File: src/rtl/arilla_sba_pkg.sv
// ============================================================================
// arilla_sba_pkg : shared types, error codes and helpers for the SBA engine
// Revision: 1.0
// ============================================================================
`default_nettype none

package arilla_sba_pkg;

  localparam int unsigned SBA_DATA_WIDTH    = 32;
  localparam int unsigned SBA_ADDRESS_WIDTH = 30;
  localparam int unsigned SBA_MAX_SIZE      = 2;

  typedef enum logic [1:0] {
    ST_IDLE      = 2'd0,
    ST_WRITE     = 2'd1,
    ST_READ_REQ  = 2'd2,
    ST_READ_RESP = 2'd3
  } sba_state_t;

  typedef enum logic [2:0] {
    SIZE_8  = 3'd0,
    SIZE_16 = 3'd1,
    SIZE_32 = 3'd2
  } sba_size_t;

  localparam logic [2:0] SBERR_NONE       = 3'd0;
  localparam logic [2:0] SBERR_MISALIGNED = 3'd3;
  localparam logic [2:0] SBERR_BAD_SIZE   = 3'd4;

  function automatic logic [3:0] size_mask(input logic [1:0] size);
    case (size)
      2'd0:    return 4'b0001;
      2'd1:    return 4'b0011;
      default: return 4'b1111;
    endcase
  endfunction

  function automatic logic is_aligned(input logic [1:0] offset, input logic [1:0] size);
    case (size)
      2'd0:    return 1'b1;
      2'd1:    return ~offset[0];
      default: return (offset == 2'd0);
    endcase
  endfunction

endpackage

`default_nettype wire

File: src/rtl/arilla_bus_if.sv
// ============================================================================
// arilla_bus_if : single-cycle system bus between SBA initiator and targets
// Revision: 1.0
// ============================================================================
`default_nettype none

interface arilla_bus_if;
  import arilla_sba_pkg::*;

  logic [SBA_ADDRESS_WIDTH-1:0] address;
  logic [SBA_DATA_WIDTH-1:0]    data;
  logic [SBA_DATA_WIDTH/8-1:0]  byte_enable;
  logic                         read;
  logic                         write;
  logic [SBA_DATA_WIDTH-1:0]    data_in;
  logic                         intercept;

  modport master (
    output address, data, byte_enable, read, write,
    input  data_in, intercept
  );

  modport slave (
    input  address, data, byte_enable, read, write,
    output data_in, intercept
  );

endinterface

`default_nettype wire

File: src/rtl/sba_lane_align.sv
// ============================================================================
// sba_lane_align : byte-enable generation, write lane replication and
//                  read lane extraction with zero extension
// Revision: 1.0
// ============================================================================
`default_nettype none

module sba_lane_align
  import arilla_sba_pkg::*;
(
  input  logic [2:0]  size,
  input  logic [1:0]  offset,
  input  logic [31:0] wr_data,
  input  logic [31:0] bus_rdata,
  output logic [3:0]  byte_enable,
  output logic [31:0] lane_wdata,
  output logic [31:0] rd_data
);

  logic [31:0] w_shifted;

  assign byte_enable = size_mask(size[1:0]) << offset;
  assign w_shifted   = bus_rdata >> {offset, 3'b000};

  // Replication lets a target pick the addressed lane without any shifting.
  always_comb begin
    lane_wdata = wr_data;
    rd_data    = w_shifted;
    case (sba_size_t'(size))
      SIZE_8: begin
        lane_wdata = {4{wr_data[7:0]}};
        rd_data    = {24'd0, w_shifted[7:0]};
      end
      SIZE_16: begin
        lane_wdata = {2{wr_data[15:0]}};
        rd_data    = {16'd0, w_shifted[15:0]};
      end
      default: ;
    endcase
  end

endmodule

`default_nettype wire

File: src/rtl/sysbus_initiator.sv
// ============================================================================
// sysbus_initiator : debug-module system bus access engine turning sbaddress/
//                    sbdata operations into single bus read/write cycles
// Revision: 1.0
// ============================================================================
`default_nettype none

module sysbus_initiator
  import arilla_sba_pkg::*;
#(
  parameter int unsigned MAX_SIZE = SBA_MAX_SIZE
) (
  input  logic         clk,
  input  logic         rst_n,
  input  logic [2:0]   sbaccess,
  input  logic         sbautoincrement,
  input  logic         sbreadonaddr,
  input  logic         sbreadondata,
  input  logic         addr_wr,
  input  logic         data_wr,
  input  logic         data_rd,
  input  logic [31:0]  wdata,
  input  logic         sberror_clr,
  input  logic         busyerror_clr,
  output logic [31:0]  sbaddress,
  output logic [31:0]  sbdata,
  output logic         sbbusy,
  output logic         sbbusyerror,
  output logic [2:0]   sberror,
  arilla_bus_if.master bus_interface
);

  sba_state_t  r_state;
  sba_state_t  w_next_state;
  logic [31:0] r_sbaddress;
  logic [31:0] r_sbdata;
  logic        r_busyerror;
  logic [2:0]  r_sberror;

  logic        w_idle;
  logic        w_any_strobe;
  logic        w_blocked;
  logic        w_want_write;
  logic        w_want_read;
  logic [31:0] w_check_addr;
  logic        w_size_bad;
  logic        w_misaligned;
  logic        w_start_req;
  logic        w_start_ok;
  logic [31:0] w_inc_addr;
  logic [3:0]  w_byte_enable;
  logic [31:0] w_lane_wdata;
  logic [31:0] w_read_data;

  assign w_idle       = (r_state == ST_IDLE);
  assign w_any_strobe = addr_wr | data_wr | data_rd;
  assign w_blocked    = (r_sberror != SBERR_NONE) | r_busyerror;

  // A data write takes priority, so a combined addr/data strobe never reads.
  assign w_want_write = data_wr;
  assign w_want_read  = ~data_wr & ((addr_wr & sbreadonaddr) | (data_rd & sbreadondata));

  assign w_check_addr = addr_wr ? wdata : r_sbaddress;
  assign w_size_bad   = (sbaccess > 3'(MAX_SIZE));
  assign w_misaligned = ~is_aligned(w_check_addr[1:0], sbaccess[1:0]);
  assign w_start_req  = w_idle & ~w_blocked & (w_want_write | w_want_read);
  assign w_start_ok   = w_start_req & ~w_size_bad & ~w_misaligned;
  assign w_inc_addr   = r_sbaddress + (32'd1 << sbaccess[1:0]);

  sba_lane_align u_lane_align (
    .size        (sbaccess),
    .offset      (r_sbaddress[1:0]),
    .wr_data     (r_sbdata),
    .bus_rdata   (bus_interface.data_in),
    .byte_enable (w_byte_enable),
    .lane_wdata  (w_lane_wdata),
    .rd_data     (w_read_data)
  );

  always_ff @(posedge clk or negedge rst_n) begin
    if (!rst_n) begin
      r_state <= ST_IDLE;
    end else begin
      r_state <= w_next_state;
    end
  end

  always_comb begin
    w_next_state = r_state;
    case (r_state)
      ST_IDLE: begin
        if (w_start_ok) begin
          w_next_state = w_want_write ? ST_WRITE : ST_READ_REQ;
        end
      end
      ST_WRITE:     w_next_state = ST_IDLE;
      ST_READ_REQ:  w_next_state = ST_READ_RESP;
      ST_READ_RESP: w_next_state = ST_IDLE;
      default:      w_next_state = ST_IDLE;
    endcase
  end

  // Bus strobes decode straight from state so reset removes them at once.
  always_comb begin
    sbbusy                    = 1'b0;
    bus_interface.read        = 1'b0;
    bus_interface.write       = 1'b0;
    bus_interface.byte_enable = 4'd0;
    case (r_state)
      ST_WRITE: begin
        sbbusy                    = 1'b1;
        bus_interface.write       = 1'b1;
        bus_interface.byte_enable = w_byte_enable;
      end
      ST_READ_REQ: begin
        sbbusy                    = 1'b1;
        bus_interface.read        = 1'b1;
        bus_interface.byte_enable = w_byte_enable;
      end
      ST_READ_RESP: begin
        sbbusy = 1'b1;
      end
      default: ;
    endcase
  end

  always_ff @(posedge clk or negedge rst_n) begin
    if (!rst_n) begin
      r_sbaddress <= 32'd0;
      r_sbdata    <= 32'd0;
    end else begin
      if (w_idle && addr_wr) begin
        r_sbaddress <= wdata;
      end
      if (w_idle && data_wr) begin
        r_sbdata <= wdata;
      end
      if (r_state == ST_WRITE && sbautoincrement) begin
        r_sbaddress <= w_inc_addr;
      end
      if (r_state == ST_READ_RESP) begin
        r_sbdata <= w_read_data;
        if (sbautoincrement) begin
          r_sbaddress <= w_inc_addr;
        end
      end
    end
  end

  // Error flags are sticky; a new error in the same cycle beats the clear.
  always_ff @(posedge clk or negedge rst_n) begin
    if (!rst_n) begin
      r_busyerror <= 1'b0;
      r_sberror   <= SBERR_NONE;
    end else begin
      if (!w_idle && w_any_strobe) begin
        r_busyerror <= 1'b1;
      end else if (busyerror_clr) begin
        r_busyerror <= 1'b0;
      end
      if (w_start_req && w_size_bad) begin
        r_sberror <= SBERR_BAD_SIZE;
      end else if (w_start_req && w_misaligned) begin
        r_sberror <= SBERR_MISALIGNED;
      end else if (sberror_clr) begin
        r_sberror <= SBERR_NONE;
      end
    end
  end

  assign sbaddress             = r_sbaddress;
  assign sbdata                = r_sbdata;
  assign sbbusyerror           = r_busyerror;
  assign sberror               = r_sberror;
  assign bus_interface.address = r_sbaddress[31:2];
  assign bus_interface.data    = w_lane_wdata;

endmodule

`default_nettype wire

File: src/flat_wrapper.sv
// flat-port wrapper written by rule: the top's interface ports become plain ports
module sysbus_initiator_flat import arilla_sba_pkg::*;
#(
  parameter int unsigned MAX_SIZE = SBA_MAX_SIZE
)
  (clk, rst_n, sbaccess, sbautoincrement, sbreadonaddr, sbreadondata, addr_wr, data_wr, data_rd, wdata, sberror_clr, busyerror_clr, sbaddress, sbdata, sbbusy, sbbusyerror, sberror, bus_interface_address, bus_interface_data, bus_interface_byte_enable, bus_interface_read, bus_interface_write, bus_interface_data_in, bus_interface_intercept);
  arilla_bus_if bus_interface_i ();
  input  logic clk;
  input  logic rst_n;
  input  logic [2:0] sbaccess;
  input  logic sbautoincrement;
  input  logic sbreadonaddr;
  input  logic sbreadondata;
  input  logic addr_wr;
  input  logic data_wr;
  input  logic data_rd;
  input  logic [31:0] wdata;
  input  logic sberror_clr;
  input  logic busyerror_clr;
  output logic [31:0] sbaddress;
  output logic [31:0] sbdata;
  output logic sbbusy;
  output logic sbbusyerror;
  output logic [2:0] sberror;
  output wire logic [$bits(bus_interface_i.address)-1:0] bus_interface_address;
  output wire logic [$bits(bus_interface_i.data)-1:0] bus_interface_data;
  output wire logic [$bits(bus_interface_i.byte_enable)-1:0] bus_interface_byte_enable;
  output wire logic [$bits(bus_interface_i.read)-1:0] bus_interface_read;
  output wire logic [$bits(bus_interface_i.write)-1:0] bus_interface_write;
  input wire logic [$bits(bus_interface_i.data_in)-1:0] bus_interface_data_in;
  input wire logic [$bits(bus_interface_i.intercept)-1:0] bus_interface_intercept;
  assign bus_interface_address = bus_interface_i.address;
  assign bus_interface_data = bus_interface_i.data;
  assign bus_interface_byte_enable = bus_interface_i.byte_enable;
  assign bus_interface_read = bus_interface_i.read;
  assign bus_interface_write = bus_interface_i.write;
  assign bus_interface_i.data_in = bus_interface_data_in;
  assign bus_interface_i.intercept = bus_interface_intercept;
  sysbus_initiator #(.MAX_SIZE(MAX_SIZE)) u_core (.clk(clk), .rst_n(rst_n), .sbaccess(sbaccess), .sbautoincrement(sbautoincrement), .sbreadonaddr(sbreadonaddr), .sbreadondata(sbreadondata), .addr_wr(addr_wr), .data_wr(data_wr), .data_rd(data_rd), .wdata(wdata), .sberror_clr(sberror_clr), .busyerror_clr(busyerror_clr), .sbaddress(sbaddress), .sbdata(sbdata), .sbbusy(sbbusy), .sbbusyerror(sbbusyerror), .sberror(sberror), .bus_interface(bus_interface_i));
endmodule
File: config.mk
export PLATFORM = asap7
export DESIGN_NAME = sysbus_initiator_flat
export DESIGN_NICKNAME = d
export VERILOG_FILES = /design/src/rtl/arilla_sba_pkg.sv /design/src/rtl/arilla_bus_if.sv /design/src/rtl/sba_lane_align.sv /design/src/rtl/sysbus_initiator.sv /design/src/flat_wrapper.sv
export SDC_FILE = /design/constraint.sdc
export NUM_CORES = 1
export LEC_CHECK = 0
export ABC_AREA = 1
export BUFFER_PORTS_ARGS = -buffer_cell BUFx4_ASAP7_75t_R
export CAP_MARGIN = 20
export CORE_MARGIN = 2.5
export CORE_UTILIZATION = 49
export CORNER = BC
export DETAILED_ROUTE_END_ITERATION = 6
export PLACE_DENSITY = 0.82
export SETUP_SLACK_MARGIN = 20.0
export SYNTH_ARGS = -nofsm -noshare
export SYNTH_HDL_FRONTEND = slang
export SYNTH_SLANG_ARGS = --single-unit
File: constraint.sdc
# times in ps, capacitances in fF
create_clock -name clk -period 255 [get_ports clk]
set_clock_uncertainty 15 [all_clocks]
set_input_delay 12.75 -clock clk [delete_from_list [all_inputs] [get_ports clk]]
set_output_delay 12.75 -clock clk [all_outputs]
set_load 2 [all_outputs]
# == Yosys cells after proc, flatten, opt, wreduce, memory -nomap -nowiden ==
# Cells that the tools add are included.
# classes
addsub,1
multipliers,0
n_div,0
order_cmp,1
n_eq_ne,6
n_shift,3
muxes,23
bitwise_logic,17
n_reduce_logical,18
# ops
operator,n
$mux 32,6
$pmux 32 s2,2
$add 32x32->32,1
$shl 1x2->32 const A,1
$shr 32x5->32,1
$mux 3,3
$pmux 4 s2,1
$and 1x1->1,7
$logic_and 1x1->1,6
$logic_not 2->1,3
$mux 2,3
$pmux 2 s3,1
$reduce_bool 3->1,2
$mux 1,5
$not 1->1,5
$or 1x1->1,5
$eq 2x1->1 const B,2
$eq 2x2->1 const B,2
$mux 4,1
$reduce_bool 2->1,2
$reduce_or 2->1,2
$shl 4x2->4,1
$eq 3x1->1 const B,1
$gt 3x2->1 const B,1
other kinds (5),5
# word_totals
reg_bits,70
latchBits,0
ramBits,0
romBits,0
output_inout_bits,137
wordCells,74
memories,0

# == Depth between registers and ports, before layout ==
# Gate-level depths: netlist of the first run.
# depth
word_depth,9
mapped_depth,12
depth_no_buf,10

# == By module ==
# A second synthesis of the first run with hierarchy kept.
# hier_totals
cells_unflattened,854
hier_area_um2,97.467
# modules_own_cells
module,n_inst,cells_per_inst,area_per_inst_um2,seq_area_each_um2
sysbus_initiator,1,603,74.606,26.157
sba_lane_align,1,251,22.861,0.000

# == Least setup slack after synthesis of the first run ==
# Ideal clock, no wire load.
# synth_timing
path_type,reg2reg
start,"reg u_core.r_sbaddress[2], in the netlist u_core.sbaddress[2]"
end,"reg u_core.r_sbaddress[27], in the netlist u_core.sbaddress[27]"
setup_time_ps,15.0
t_arrival_ps,209.2
t_required_ps,225.0
slack_ps,15.9
path_stages_with_launch,12
cell_sequence,DFFASRHQNx1 -> INVx2 -> NAND3x1 -> AO21x1 -> BUFx3 -> INVx1 -> NOR2x1 -> NOR2x1 -> NAND2x1 -> AND2x2 -> OAI21x1 -> NAND2x1
# synth_between
elab_chain_len,4
# synth_lines
element,line,rtl
"start, declared",sysbus_initiator.sv:35,logic [31:0] r_sbaddress;
"start signal, assigned",sysbus_initiator.sv:133,r_sbaddress <= wdata;
"start signal, assigned",sysbus_initiator.sv:139,r_sbaddress <= w_inc_addr;
"start signal, assigned",sysbus_initiator.sv:144,r_sbaddress <= w_inc_addr;
$add 32x32->32 *,sysbus_initiator.sv:68,assign w_inc_addr = r_sbaddress + (32'd1 << sbaccess[1:0]);
$mux 32,sysbus_initiator.sv:138,if (r_state == ST_WRITE && sbautoincrement) begin
$mux 32,sysbus_initiator.sv:143,if (sbautoincrement) begin
$mux 32 *,sysbus_initiator.sv:141,if (r_state == ST_READ_RESP) begin
# Every way passes the cells marked *; elsewhere a longest branch is shown, timed or not.
# A chain may end at the register's enable or synchronous reset.

# == Worst setup path in the final report of the first run ==
# layout_timing
start,"reg u_core.r_sbaddress[2], in the netlist u_core.sbaddress[2]"
end,"reg u_core.r_sbaddress[17], in the netlist u_core.sbaddress[17]"
# The elaborated chain is that of the path after synthesis.

==> results of run 1 <==
placed cells by master, fill, tap and decap left out, drive strengths merged, types with 14 or more instances in the layout:
cell	n
BUF	399
INV	104
AO21	99
DFFASRHQN	69
TIEHI	69
NOR2	62
NAND2	57
OA21	52
OAI21	43
AND3	39
AO221	27
AND2	26
AO32	16
AOI21	15
XOR2	14
routing by layer:
layer | share of wire | global-route usage
M4 | 0.18 | 0.0548
M7 | 0 | 0
M2 | 0.27 | 0.213
M5 | 0.065 | 0.0431
M6 | 0 | 0
M3 | 0.48 | 0.224
cells in the mapped netlist (all sizes together) (3+ instances only):
cell type	number	area, um2
BUF	83	6.15
OA21	52	5.31
OA22	7	1.02
AND4	5	0.510
NOR3	5	0.802
NAND2	57	5.22
INV	98	4.42
NOR2	62	5.48
OR4	10	1.02
AOI22	3	0.437
AOI21	15	1.75
AO21	99	8.68
AND3	39	3.41
OAI21	43	5.02
DFFASRHQN	69	26.2
AND2	26	2.33
AO32	16	1.87
OR2	3	0.262
XOR2	14	2.27
AO221	27	3.94
NAND3	4	0.773
worst max path at each step:
stage | end | slack (ps) | cells past startpoint
finish | u_core.sbaddress[17]$_DFF_PN0_ | 22 | 9
global placement | u_core.sbaddress[22]$_DFF_PN0_ | 12 | 9
detailed placement | u_core.sbaddress[22]$_DFF_PN0_ | 9 | 9
global route | u_core.sbaddress[17]$_DFF_PN0_ | 16 | 9
floorplan | u_core.sbaddress[22]$_DFF_PN0_ | 20 | 9
CTS | u_core.sbaddress[23]$_DFF_PN0_ | 21 | 9
layout make-up:
cell class,instances,share of cell area
clock buffers,10,0.00913
clock inverters,6,0.00428
inverters,98,0.0354
multi-input cells,497,0.412
flip-flops and latches,69,0.207
well taps,96,0.0222
tie cells,69,0.0239
repair buffers,389,0.286
power groups by stage:
stage               clock network (mW)  registers, mW  logic, mW
detailed placement                   0          0.924       2.89
global route                     0.314          0.916       3.20
global placement                     0          0.920       2.87
floorplan                            0          0.905       1.98
CTS                              0.301          0.909       2.99
finish                           0.301          0.904       3.09
critical path: cells and delay by family (launching register included):
kind	cells	cell delay (ps)
buffers and inverters	2	33
AND/OR/NAND/NOR	3	45
AO/OA/AOI/OAI	3	47
XOR/XNOR	1	27
flip-flops	1	48
repair_timing:
item	4_1_cts	5_1_grt
endpoints found under the setup margin	31	38
pin swaps	4	9
gates cloned	0	0
resized for setup	1	13
hold buffers	128	1
hold endpoints to repair	138	18
setup buffers	6	15
logic make-up after synthesis:
| family | after synthesis | share of synthesized area |
|---|---|---|
| compound gates | 270 | 0.330 |
| xor+xnor | 14 | 0.0258 |
| buf+inv | 181 | 0.120 |
| flops | 69 | 0.297 |
| other cells | 1 | 0.000496 |
| simple gates | 213 | 0.227 |
registers in the layout, indices dropped and copies added, names as in the netlist:
| signal | cells |
|---|---|
| u_core.sbaddress | 32 |
| u_core.r_state | 2 |
| u_core.sbdata | 32 |
| u_core.sbbusyerror | 1 |
| u_core.sberror | 2 |
through the flow:
stage               std cells  setup slack [ps]   util  instance area, um2  hold slack, ps
global route             1234              16.1  0.730                 126           0.751
global placement         1067              11.7  0.649                 112            9.15
detailed placement       1067              9.31  0.649                 112            9.47
floorplan                 816              19.9      -                91.3           -19.2
finish                   1234              21.7  0.730                 126            2.19
CTS                      1217              21.0  0.716                 124           0.155
==> run summary, run 1 <==
port bufs - 213
Starting Density - 0.510
area occupied by multi-input gates - 52.0 um2
Reg2Reg Depth - 9
sequential power share - 0.211
TritonCTS buffer count - 9
Critical Path AT - 253 ps
vias in the first global route - 8070
core area - 173 um2
Site Rows - 48
DIE AREA - 339 um2
number of max-cap violations - 0
critical path class - register to register
final hold viol count - 0
register area share after synthesis - 0.297
worst vdd ir - 7900 uV
Critical-path top delay cell - DFFASRHQNx1
count of final setup violators - 0
layout cell share with drive strength beyond 1 - 0.467
Netlist cell types - 38
Syn Area/Cell - 0.118 um2
GRT Total Usage - 0.110
Routed M2 length - 879 um
clock-pin slew on the worst setup and hold paths - 20 ps
die width - 18.4 um
Slew Limit Headroom - 0.608
Root Driver - BUFx4
Pre-Repair DR Iteration Count - 4
Async SR Flop Fraction - 1.00
DR WL/cell - 2.61 um
Mapped Cells - 748
flops & latches, synth - 69
clock group share of total power - 0.070
GR Overflow Total - 0
Switching Share - 0.437
type of the tightest min-delay check - input port to register
Max stage delay on crit path - 48 ps
Yosys warning count - 1
M3 wire length - 1.55 mm
Final Cycle Share - 0.915
clock latency on the worst-skew pair - 49 ps
crit-path max FO - 5
CP cell instances - INVx2 -> NAND3x2 -> AO21x2 -> BUFx3 -> AOI21x1 -> NAND2x1 -> XOR2x2 -> AOI21x1 -> NAND2x1
initial DRC count - 203
Hold Path End - u_core.sbdata[4]$_DFFE_PN0P_
internal power - 2.42 mW
Clock Path Buffers - 2
Routability Congestion - 0.621
Area Growth Syn to Fin - 43.0%
Fmax - 4.29 GHz
Vias/cell - 7.35
combinational group share of total power - 0.719
minimum clock period - 233 ps
CP Launch Type - register
critical path required time - 275 ps
Die Y - 18.4 um
hold path depth - 5
RSZ-0062 raised after global routing - true
clock sink total - 69
Worst R2R Start - u_core.sbaddress[2]$_DFF_PN0_
PwrDens - 34000 nW/um2
Max Slew Vio Count - 0
status - completed
worst-margin pin slew - 125 ps
ANT cells - 0
antenna-violating nets left - 0
hold_sp - bus_interface_data_in[4]
I/O pin count - 215
setup_tns - 0 ps
critical path capture point type - register
DRC - 0
crit path from - u_core.sbaddress[2]$_DFF_PN0_
first-pass GRT wire length - 4.68 mm
Worst R2R End - u_core.sbaddress[17]$_DFF_PN0_
Fill cells - 875
Net Sw Power - 1.87 mW
vias - 9064
nets - 1211
Detailed Place HPWL - 2.43 mm
leakage - 71.2 nW
H-tree depth - 3
total wire length - 3.22 mm
TritonCTS clock tree - built
Final Power - 4.29 mW
register area - 26.2 um2
Most used DFF post-synth - DFFASRHQNx1
mapped cell area - 88.2 um2
Worst R2R Setup Slack - 22 ps
routed length on M4 - 580 um
largest net degree at the start of global routing - 70
Note: power is estimated with default switching activity, not from simulation.
==> run 2, diff against run 1 <==
--- a/config.mk
+++ b/config.mk
@@ -5,14 +5,13 @@
 export SDC_FILE = /design/constraint.sdc
 export NUM_CORES = 1
 export LEC_CHECK = 0
-export ABC_AREA = 1
 export BUFFER_PORTS_ARGS = -buffer_cell BUFx4_ASAP7_75t_R
 export CAP_MARGIN = 20
 export CORE_MARGIN = 2.5
 export CORE_UTILIZATION = 49
 export CORNER = BC
 export DETAILED_ROUTE_END_ITERATION = 6
-export PLACE_DENSITY = 0.82
+export PLACE_DENSITY = 0.83
 export SETUP_SLACK_MARGIN = 20.0
 export SYNTH_ARGS = -nofsm -noshare
 export SYNTH_HDL_FRONTEND = slang
==> run 2 against run 1 <==
Clock power is 8.3% higher. Final cell count shrank 5.0%. Maximum frequency shrank 3.2%. Clock-buffer cell count up 2. Synthesized area fell by 7.5%. Routed wire length shrank 9.8%. Setup slack got worse by 7.6 ps. Critical path type unchanged. Global-route usage down 0.44 points. Sequential share of layout area up 1.3 points. Synthesized cell count is 7.2% lower.
==> run summary, run 2 <==
mapped cell area - 81.6 um2
Max stage delay on crit path - 44 ps
die width - 17.9 um
Netlist cell types - 31
Pre-Repair DR Iteration Count - 4
I/O pin count - 215
internal power - 2.39 mW
Worst R2R End - u_core.sbaddress[26]$_DFF_PN0_
clock group share of total power - 0.080
crit path from - u_core.sbaddress[13]$_DFF_PN0_
Syn Area/Cell - 0.118 um2
Synth top area share - 0.321
antenna-violating nets left - 0
CP endpoint - u_core.sbaddress[26]$_DFF_PN0_
Routability Congestion - 0.595
Area Growth Syn to Fin - 45.7%
CP Launch Type - register
TritonCTS buffer count - 9
Worst R2R Setup Slack - 14 ps
Switching Share - 0.410
GR Overflow Total - 0
Worst R2R Start - u_core.sbaddress[13]$_DFF_PN0_
Detailed Place HPWL - 2.20 mm
PwrDens - 34100 nW/um2
clock sink total - 69
combinational group share of total power - 0.697
register area share after synthesis - 0.321
Synth area leaders - DFFASRHQNx1, AO21x1, BUFx2
Critical Path AT - 262 ps
Root Driver - BUFx4
status - completed
Placed Instances - 1015
most frequent cells after synthesis - AO21x1, BUFx2, INVx1, DFFASRHQNx1, NOR2x1
final hold viol count - 0
Fmax - 4.15 GHz
clock latency on the worst-skew pair - 48 ps
most frequent CP cell - OR4x2
cell area after layout - 119 um2
minimum clock period - 241 ps
Slew Limit Headroom - 0.606
core area - 163 um2
DR WL/cell - 2.48 um
crit-path max FO - 4
Yosys warning count - 1
RSZ-0062 raised after global routing - true
fin cells - 1172
worst-margin pin slew - 126 ps
vias in the first global route - 7631
Critical-path top delay cell - DFFASRHQNx1
count of final setup violators - 0
DRC - 0
pre-CTS setup slack - 10.9 ps
layout cell share with drive strength beyond 1 - 0.500
nets - 1151
Site Rows - 47
setup_tns - 0 ps
Vias/cell - 7.21
Clock Path Buffers - 2
flops & latches, synth - 69
clock-pin slew on the worst setup and hold paths - 19 ps
critical path required time - 276 ps
most frequent cell after synthesis - AO21x1
total wire length - 2.91 mm
Final Util - 0.729
most frequent cells in the layout - BUFx4, BUFx2, AO21x1
port bufs - 213
Cell Area, Placed - 106 um2
number of max-cap violations - 0
type of the tightest min-delay check - input port to register
H-tree depth - 3
sequential power share - 0.222
TritonCTS clock tree - built
GRT Total Usage - 0.105
Max Slew Vio Count - 0
commonest non-fill, non-tap cell in the layout - BUFx4
ANT cells - 0
post-route setup slack - 14.1 ps
largest net degree at the start of global routing - 70
vias - 8454
Reg2Reg Depth - 7
Most used DFF post-synth - DFFASRHQNx1
leakage - 67.0 nW
Die Y - 17.9 um
critical path class - register to register
DIE AREA - 321 um2
first-pass GRT wire length - 4.27 mm
CP cell instances - OR4x1 -> OR4x2 -> OR2x6 -> OR4x2 -> BUFx3 -> OAI21x1 -> OA211x2
top cell type by total area after synthesis - DFFASRHQNx1
worst vdd ir - 7450 uV
critical path capture point type - register
Async SR Flop Fraction - 1.00
Net Sw Power - 1.66 mW
initial DRC count - 237
Mapped Cells - 694
Fill cells - 825
Final Cycle Share - 0.945
Starting Density - 0.500
-- run 2: changes by cell type in the layout (fill, tap and decap cells not counted), sizes merged, moves of 15 or more --
cell   previous run  this run
NOR2             62        47
OA211             2        30
OR3               1        23
AO22              2        26
INV             104        88
AND3             39         7
OR2               3        28
AO221            27         9
OA21             52        27
OAI21            43         9
NAND2            57        28
-- run 2: timing repair --
item	CTS	global route
gates cloned	0	0
pin swaps	6	6
hold buffers	126	2
setup endpoints to repair	9	17
gates resized for setup	2	10
setup buffers	7	5
endpoints found under the hold margin	137	7
-- run 2: layer usage --
metal | vias to the layer above | wire [um] | track usage
M1 | 3080 | - | -
M2 | 4383 | 879 | 0.216
M3 | 840 | 1300 | 0.197
M4 | 151 | 535 | 0.0607
M5 | 0 | 187 | 0.0445
M6 | 0 | 0 | 0
M7 | - | 0 | 0
-- run 2: final cells by class --
type / count / area [um2] / area share
Clock buffer: 12 / 1.56 / 0.0131
Tap cell: 94 / 2.74 / 0.0231
Clock inverter: 4 / 0.335 / 0.00282
Timing Repair Buffer: 386 / 35.8 / 0.301
Multi-Input combinational cell: 454 / 45.6 / 0.384
Tie cell: 69 / 3.02 / 0.0254
Sequential cell: 69 / 26.2 / 0.220
Inverter: 84 / 3.70 / 0.0312
-- run 2: worst min path at each step --
stage / slack [ps] / from / cells past startpoint / to
floorplan: -19 / rst_n / 0 / u_core.r_state[0]$_DFFE_PN0P_
global placement: 10 / sberror_clr / 2 / u_core.sberror[2]$_DFFE_PN0P_
detailed placement: 10 / sberror_clr / 2 / u_core.sberror[2]$_DFFE_PN0P_
CTS: 0.9 / wdata[24] / 5 / u_core.sbaddress[24]$_DFF_PN0_
global route: 0.7 / wdata[22] / 6 / u_core.sbaddress[22]$_DFF_PN0_
finish: 3 / wdata[27] / 5 / u_core.sbdata[27]$_DFFE_PN0P_
-- run 2: worst max-delay path: cells and delay by family (launching register included) --
kind                   cells  cell delay (ps)
buffers and inverters      1               17
AOI/OAI and AO/OA          2               28
and+or+nand+nor            4              122
DFF                        1               44
-- run 2: power by group through the flow --
stage                     combinational [mW]  clock (mW)  sequential, mW
after global placement                  2.64           0           0.919
after detailed placement                2.65           0           0.923
after floorplan                         1.75           0           0.907
final                                   2.82       0.326           0.901
after global routing                    2.93       0.339           0.911
after CTS                               2.77       0.326           0.903
-- run 2: stage by stage --
stage / total power, mW / hold slack (ps)
after global placement: 3.55 / 9.97
final: 4.05 / 2.67
after CTS: 4.00 / 0.867
after detailed placement: 3.57 / 10.0
after global routing: 4.18 / 0.740
after floorplan: 2.66 / -19.2
-- run 2: kinds of logic after synthesis --
kind of cell,count (synthesis),synth area share
compound gates,247,0.323
xor+xnor,3,0.00590
buf+inv,170,0.122
other cells,1,0.000536
flops,69,0.321
simple gates,204,0.228
